--- config.mk ---
export PLATFORM = asap7
export DESIGN_NAME = uart_rx_deserializer_flat
export DESIGN_NICKNAME = d
export VERILOG_FILES = /design/src/rtl/uart_rx_deserializer_if.sv /design/src/rtl/uart_rx_deserializer.sv /design/src/flat_wrapper.sv
export SDC_FILE = /design/constraint.sdc
export NUM_CORES = 1
export LEC_CHECK = 0
export BUFFER_PORTS_ARGS = -buffer_cell BUFx2_ASAP7_75t_R
export CAP_MARGIN = 20
export CORE_MARGIN = 2
export CORE_UTILIZATION = 55
export CORNER = TC
export DETAILED_ROUTE_END_ITERATION = 16
export GPL_TIMING_DRIVEN = 0
export MAX_ROUTING_LAYER = M5
export PLACE_DENSITY = 0.76
export SKIP_CTS_REPAIR_TIMING = 1
export SLEW_MARGIN = 10
export SYNTH_ARGS = -nofsm -noshare
export SYNTH_HDL_FRONTEND = slang
export SYNTH_SLANG_ARGS = --single-unit
--- constraint.sdc ---
# times in ps, capacitances in fF
create_clock -name clk_i -period 352 [get_ports clk_i]
set_input_delay 0 -clock clk_i [delete_from_list [all_inputs] [get_ports clk_i]]
set_output_delay 0 -clock clk_i [all_outputs]
set_load 5 [all_outputs]
--- src/rtl/uart_rx_deserializer_if.sv ---
// Receive-side status bundle between the UART deserializer and its controller.
//
// Handshake: rx_ready_o acts as a sticky valid. It rises when a byte is
// delivered into rx_data_o and stays high until the controller pulses
// rx_clear_i for one cycle (the acknowledge). rx_data_o holds its value
// across the acknowledge. A delivery in the same cycle as rx_clear_i wins.
// state_dbg mirrors the receiver FSM state for observation only.
`timescale 1ns/1ps
interface uart_rx_deserializer_if;
  logic [7:0] rx_data_o;
  logic       rx_ready_o;
  logic       rx_clear_i;
  logic       frame_err_o;
  logic       overrun_o;
  logic       rx_busy_o;
  logic [2:0] state_dbg;

  modport master (
    output rx_data_o, rx_ready_o, frame_err_o, overrun_o, rx_busy_o, state_dbg,
    input  rx_clear_i
  );

  modport slave (
    input  rx_data_o, rx_ready_o, frame_err_o, overrun_o, rx_busy_o, state_dbg,
    output rx_clear_i
  );
endinterface

--- src/rtl/uart_rx_deserializer.sv ---
// Oversampling 8N1 UART receiver: 2-flop synchroniser, start-edge aligned
// sample ticks, three-sample majority vote around mid-bit, sticky ready,
// framing-error and overrun status for the controller.
`timescale 1ns/1ps
module uart_rx_deserializer #(
  parameter int CLK_FREQ   = 50_000_000,
  parameter int BAUD       = 115200,
  parameter int OVERSAMPLE = 16
) (
  input  logic                   clk_i,
  input  logic                   rst_ni,
  input  logic                   uart_rxd_i,
  uart_rx_deserializer_if.master bus
);

  localparam int DIV = (CLK_FREQ + BAUD * OVERSAMPLE / 2) / (BAUD * OVERSAMPLE);
  localparam int TW  = (DIV > 1) ? $clog2(DIV) : 1;
  localparam int SW  = $clog2(OVERSAMPLE);

  localparam logic [TW-1:0] TICK_LAST = TW'(DIV - 1);
  localparam logic [SW-1:0] SC_V0     = SW'(OVERSAMPLE / 2 - 1);
  localparam logic [SW-1:0] SC_V1     = SW'(OVERSAMPLE / 2);
  localparam logic [SW-1:0] SC_VOTE   = SW'(OVERSAMPLE / 2 + 1);
  localparam logic [SW-1:0] SC_LAST   = SW'(OVERSAMPLE - 1);

  typedef enum logic [2:0] {
    S_IDLE  = 3'd0,
    S_START = 3'd1,
    S_DATA  = 3'd2,
    S_STOP  = 3'd3,
    S_BREAK = 3'd4
  } state_t;

  state_t state, state_nxt;

  logic          sync1, rxd_s;
  logic [TW-1:0] tick_cnt;
  logic [SW-1:0] sc;
  logic [2:0]    bit_cnt;
  logic [7:0]    shreg;
  logic          v0, v1;

  logic          run, tick, vote_tick, end_tick, maj;
  logic          shift_en, bit_inc, deliver, ferr_set;

  logic [7:0]    rx_data_q;
  logic          rx_ready_q, frame_err_q, overrun_q;

  // Counters only run while a frame is being timed; IDLE/BREAK hold them at
  // zero so the first tick lands DIV clocks after the detected start edge.
  assign run       = (state == S_START) || (state == S_DATA) || (state == S_STOP);
  assign tick      = run && (tick_cnt == TICK_LAST);
  assign vote_tick = tick && (sc == SC_VOTE);
  assign end_tick  = tick && (sc == SC_LAST);
  assign maj       = (v0 & v1) | (v0 & rxd_s) | (v1 & rxd_s);

  // Two-flop synchroniser; idles high so reset never looks like a start bit.
  always_ff @(posedge clk_i or negedge rst_ni) begin
    if (!rst_ni) begin
      sync1 <= 1'b1;
      rxd_s <= 1'b1;
    end else begin
      sync1 <= uart_rxd_i;
      rxd_s <= sync1;
    end
  end

  // FSM state register.
  always_ff @(posedge clk_i or negedge rst_ni) begin
    if (!rst_ni) state <= S_IDLE;
    else         state <= state_nxt;
  end

  // FSM next-state and per-cycle control strobes.
  always_comb begin
    state_nxt = state;
    shift_en  = 1'b0;
    bit_inc   = 1'b0;
    deliver   = 1'b0;
    ferr_set  = 1'b0;
    case (state)
      S_IDLE: begin
        if (!rxd_s) state_nxt = S_START;
      end
      S_START: begin
        if (vote_tick && maj) state_nxt = S_IDLE;
        else if (end_tick)    state_nxt = S_DATA;
      end
      S_DATA: begin
        if (vote_tick) shift_en = 1'b1;
        if (end_tick) begin
          bit_inc = 1'b1;
          if (bit_cnt == 3'd7) state_nxt = S_STOP;
        end
      end
      S_STOP: begin
        // Leave at mid-stop-bit so a back-to-back start edge is not missed.
        if (vote_tick) begin
          if (maj) begin
            deliver   = 1'b1;
            state_nxt = S_IDLE;
          end else begin
            ferr_set  = 1'b1;
            state_nxt = S_BREAK;
          end
        end
      end
      S_BREAK: begin
        if (rxd_s) state_nxt = S_IDLE;
      end
      default: state_nxt = S_IDLE;
    endcase
  end

  // Tick divider, sample counter, bit counter, vote samples and shift register.
  always_ff @(posedge clk_i or negedge rst_ni) begin
    if (!rst_ni) begin
      tick_cnt <= '0;
      sc       <= '0;
      bit_cnt  <= '0;
      shreg    <= '0;
      v0       <= 1'b0;
      v1       <= 1'b0;
    end else if (!run) begin
      tick_cnt <= '0;
      sc       <= '0;
      bit_cnt  <= '0;
    end else begin
      tick_cnt <= tick ? '0 : tick_cnt + TW'(1);
      if (tick) begin
        sc <= (sc == SC_LAST) ? '0 : sc + SW'(1);
        if (sc == SC_V0) v0 <= rxd_s;
        if (sc == SC_V1) v1 <= rxd_s;
      end
      if (shift_en) shreg   <= {maj, shreg[7:1]};
      if (bit_inc)  bit_cnt <= bit_cnt + 3'd1;
    end
  end

  // Sticky status flags; a delivery or framing error outranks a clear.
  always_ff @(posedge clk_i or negedge rst_ni) begin
    if (!rst_ni) begin
      rx_data_q   <= '0;
      rx_ready_q  <= 1'b0;
      frame_err_q <= 1'b0;
      overrun_q   <= 1'b0;
    end else begin
      if (deliver) begin
        rx_data_q  <= shreg;
        rx_ready_q <= 1'b1;
      end else if (bus.rx_clear_i) begin
        rx_ready_q <= 1'b0;
      end

      if (deliver && rx_ready_q && !bus.rx_clear_i) overrun_q <= 1'b1;
      else if (bus.rx_clear_i)                      overrun_q <= 1'b0;

      if (ferr_set)            frame_err_q <= 1'b1;
      else if (bus.rx_clear_i) frame_err_q <= 1'b0;
    end
  end

  assign bus.rx_data_o   = rx_data_q;
  assign bus.rx_ready_o  = rx_ready_q;
  assign bus.frame_err_o = frame_err_q;
  assign bus.overrun_o   = overrun_q;
  assign bus.rx_busy_o   = (state != S_IDLE);
  assign bus.state_dbg   = state;

endmodule

--- src/flat_wrapper.sv ---
// flat-port wrapper written by rule: the top's interface ports become plain ports
module uart_rx_deserializer_flat 
#(
  parameter int CLK_FREQ   = 50_000_000,
  parameter int BAUD       = 115200,
  parameter int OVERSAMPLE = 16
)
  (clk_i, rst_ni, uart_rxd_i, bus_rx_data_o, bus_rx_ready_o, bus_frame_err_o, bus_overrun_o, bus_rx_busy_o, bus_state_dbg, bus_rx_clear_i);
  uart_rx_deserializer_if bus_i ();
  input  logic clk_i;
  input  logic rst_ni;
  input  logic uart_rxd_i;
  output wire logic [$bits(bus_i.rx_data_o)-1:0] bus_rx_data_o;
  output wire logic [$bits(bus_i.rx_ready_o)-1:0] bus_rx_ready_o;
  output wire logic [$bits(bus_i.frame_err_o)-1:0] bus_frame_err_o;
  output wire logic [$bits(bus_i.overrun_o)-1:0] bus_overrun_o;
  output wire logic [$bits(bus_i.rx_busy_o)-1:0] bus_rx_busy_o;
  output wire logic [$bits(bus_i.state_dbg)-1:0] bus_state_dbg;
  input wire logic [$bits(bus_i.rx_clear_i)-1:0] bus_rx_clear_i;
  assign bus_rx_data_o = bus_i.rx_data_o;
  assign bus_rx_ready_o = bus_i.rx_ready_o;
  assign bus_frame_err_o = bus_i.frame_err_o;
  assign bus_overrun_o = bus_i.overrun_o;
  assign bus_rx_busy_o = bus_i.rx_busy_o;
  assign bus_state_dbg = bus_i.state_dbg;
  assign bus_i.rx_clear_i = bus_rx_clear_i;
  uart_rx_deserializer #(.CLK_FREQ(CLK_FREQ), .BAUD(BAUD), .OVERSAMPLE(OVERSAMPLE)) u_core (.clk_i(clk_i), .rst_ni(rst_ni), .uart_rxd_i(uart_rxd_i), .bus(bus_i));
endmodule
==> impl_metrics.ini <==
[route]
drtAntennaViolNets = 0
wl_per_cell_um = 1.43
m3_length_um = 207
top_layer = M5
dr.pass1.iters = 4
m2_length_um = 189
drt_wl_total_um = 442
dr_total_vias = 1834
drtIter0Drc = 23
drc_errors = 0
route.m4.wl_um = 39
vias_per_cell = 5.92

[timing]
worst_pin_slew_ps = 154
tns_ps = 0
min_period_ps = 323
rsz0062_at_grt = false
slew_headroom_pct = 52.0
fin_crit_sh_pct = 91.7
drv_slew = 0
fin_worst_skew_ps = 5.57
hold_viol_final = 0
fmax_mhz = 3100
setup_viol = 0

[clock_tree]
cts_made_buffers = 5
cts_sinks = 38
cts.reportedPaths.clkPinSlew_ps = 35
root_buffer = BUFx2
cts_max_level = 2
clockBufferDepth = 2
insertion_delay_ps = 53
tritoncts = done

[synthesis]
synth-async-reset-ratio_pct = 100
ys.flop_type = DFFASRHQNx1
ys_ff_latch = 38
ys_top_cells_by_area = DFFASRHQNx1, AND3x1, NAND2x1
synth_common_cells = DFFASRHQNx1, INVx1, AND3x1, NAND2x1
ys_types = 31
synthAdderAreaFrac_pct = 0.467
yosysSeqAreaShare_pct = 51.3
synth_top_area_share_pct = 51.3
synth_comb_area_leader = simple AND/OR/NAND/NOR gates
synth.avg_cell_area_um2 = 0.154
synth_xor_area_share_pct = 4.57
synth.largest_area_cell = DFFASRHQNx1
synth_area_um2 = 28.1
synth.most_common_cell = DFFASRHQNx1
yosys_warnings = 1
synthCells = 183
synth_compound_area_share_pct = 14.2
synthSimpleGateAreaFrac_pct = 23.3

[critical_path]
critPathKind = reg -> reg
worstReg2RegEnd = u_core.shreg[7]$_DFFE_PN0P_
worstPathMaxFanout = 9
rrSetupSlack_ps = 29
worst_r2r_path_depth = 6
crit_chain = AND2x2 -> OR5x1 -> NOR2x1 -> NAND2x1 -> NAND2x1 -> OA21x2
end_kind = flop
start_kind = flop
slowest_delay_ps = 79
reg2reg_from = u_core.bus.state_dbg[0]$_DFFE_PN0P_
worstPathRequired_ps = 387
cpMaxStageDelayCell = DFFASRHQNx1
worst_ep_arrival_time_ps = 358
path_common_cell = NAND2x1

[floorplanning]
rows = 25
fp.dieH_um = 11.1
die_area_um2 = 124
dieWidth_um = 11.1
core_area_um2 = 47.7
pin_count = 19
initial_utilization_pct = 58.8

[power_and_ir_drop]
combPwrFrac_pct = 5.6
switching_power_mw = 0.0463
p_leak_nw = 27.9
max-vdd-ir-drop_uv = 1240
powerDensity_mw_per_mm2 = 4750
cell_internal_pwr_mw = 0.117
p_clk_share_pct = 48.0
power_frac_seq_pct = 46.5
switching_share_pct = 28.4
fin_total_pwr_mw = 0.163

[final_layout]
fin_nets = 263
drive_above_1_share_pct = 33.5
n_antenna_cell = 0
area_delta_synth_final_pct = 22.2

[min_path]
hp-class = in -> reg
min_from = bus_rx_clear_i
hold_depth = 5
min_to = u_core.bus.rx_ready_o$_DFFE_PN0P_

[placed_design]
port_buffers = 18
dp_hpwl_um = 317
globalplace.congestion = 0.592

[global_route]
grt-ovfl-total = 0
grt_max_degree = 39
track_usage_pct = 5.68
grt_pass1_vias = 1652
grt_pass1_wl_um = 723

[job]
maxCapViolCount = 0

[run_status]
status = finished, final reports clean
[power by group through the flow]
stage / clock, mW / combinational (mW) / sequential (mW)
finish: 0.0781 / 0.00905 / 0.0757
global route: 0.0823 / 0.00983 / 0.0757
CTS: 0.0791 / 0.00652 / 0.0757
detailed placement: 0 / 0.00653 / 0.0785
global placement: 0 / 0.00647 / 0.0785
floorplan: 0 / 0.00330 / 0.0785
[sequential cells by signal (all words and copies together), names as in the netlist]
register	flops
u_core.bus.state_dbg	3
u_core.shreg	8
u_core.rxd_s	1
u_core.v0	1
u_core.bit_cnt	3
u_core.bus.overrun_o	1
u_core.sc	4
u_core.tick_cnt	5
u_core.bus.rx_ready_o	1
u_core.sync1	1
u_core.bus.frame_err_o	1
u_core.v1	1
u_core.bus.rx_data_o	8
[logic make-up (layout without fill, tap and decap cells)]
group | count (synthesis) | after routing
AND/OR/NAND/NOR | 70 | 70
XOR/XNOR | 8 | 8
AO/OA/AOI/OAI | 34 | 34
buffers and inverters | 31 | 71
other | 1 | 38
flip-flops | 38 | 38
adder cells (fa/ha/maj) | 1 | 1
[metrics by stage]
step	instances	hold slack, ps	setup WS, ps	cell area [um2]	util, %
final	310	2.91	29.2	34.3	71.9
after global routing	310	1.71	17.6	34.3	71.9
after CTS	296	-58.5	30.5	33.3	69.7
after detailed placement	288	5.51	37.0	32.5	68.0
after global placement	288	5.45	36.9	32.5	68.0
after floorplan	220	-26.7	50.2	29.7	-
[worst max-delay path: cells and delay by family, from the launching register on]
family	cells	cell delay, ps
AND/OR/NAND/NOR	5	202
flip-flops	1	79
AO/OA/AOI/OAI	1	24
[cells in the final DEF (no fill, tap or decap), drive strengths merged]
cell type | netlist | layout
TIEHI | 1 | 38
MAJ | 1 | 1
AO22 | 1 | 1
AO221 | 2 | 2
AND3 | 17 | 17
NAND2 | 14 | 14
XNOR2 | 2 | 2
OA21 | 12 | 12
OR2 | 3 | 3
DFFASRHQN | 38 | 38
AO21 | 2 | 2
OAI21 | 6 | 6
AOI21 | 8 | 8
AND2 | 10 | 10
OA22 | 1 | 1
XOR2 | 6 | 6
OAI22 | 1 | 1
OR3 | 12 | 12
NOR2 | 6 | 6
BUF | 7 | 47
NOR3 | 1 | 1
OA31 | 1 | 1
INV | 24 | 24
OR5 | 1 | 1
OR4 | 6 | 6
[how the worst max path moves through the flow]
stage,depth (start not counted),startpoint,to,slack [ps]
after detailed placement,6,u_core.bus.state_dbg[0]$_DFFE_PN0P_,u_core.shreg[7]$_DFFE_PN0P_,37
after CTS,6,u_core.bus.state_dbg[0]$_DFFE_PN0P_,u_core.shreg[7]$_DFFE_PN0P_,30
after global routing,6,u_core.bus.state_dbg[0]$_DFFE_PN0P_,u_core.shreg[7]$_DFFE_PN0P_,18
after global placement,6,u_core.bus.state_dbg[0]$_DFFE_PN0P_,u_core.shreg[7]$_DFFE_PN0P_,37
after floorplan,6,u_core.tick_cnt[1]$_DFF_PN0_,u_core.bit_cnt[2]$_DFFE_PN0P_,50
final,6,u_core.bus.state_dbg[0]$_DFFE_PN0P_,u_core.shreg[7]$_DFFE_PN0P_,29
[final cells by class]
type | count | area, um2
Buffer | 7 | 0.642
Clock buffer | 8 | 0.816
Fill cell | 268 | 13.4
Inverter | 24 | 1.06
Multi-Input combinational cell | 113 | 11.9
Sequential cell | 38 | 14.4
Tap cell | 50 | 1.46
Tie cell | 38 | 1.66
Timing Repair Buffer | 32 | 2.33
[layer usage]
layer / GRT usage (%) / up-vias
M1: - / 717
M7: - / -
M6: - / 0
M2: 10.2 / 1021
M3: 8.28 / 81
M4: 1.72 / 15
M5: 1.10 / 0
(Power assumes the default switching activity.)
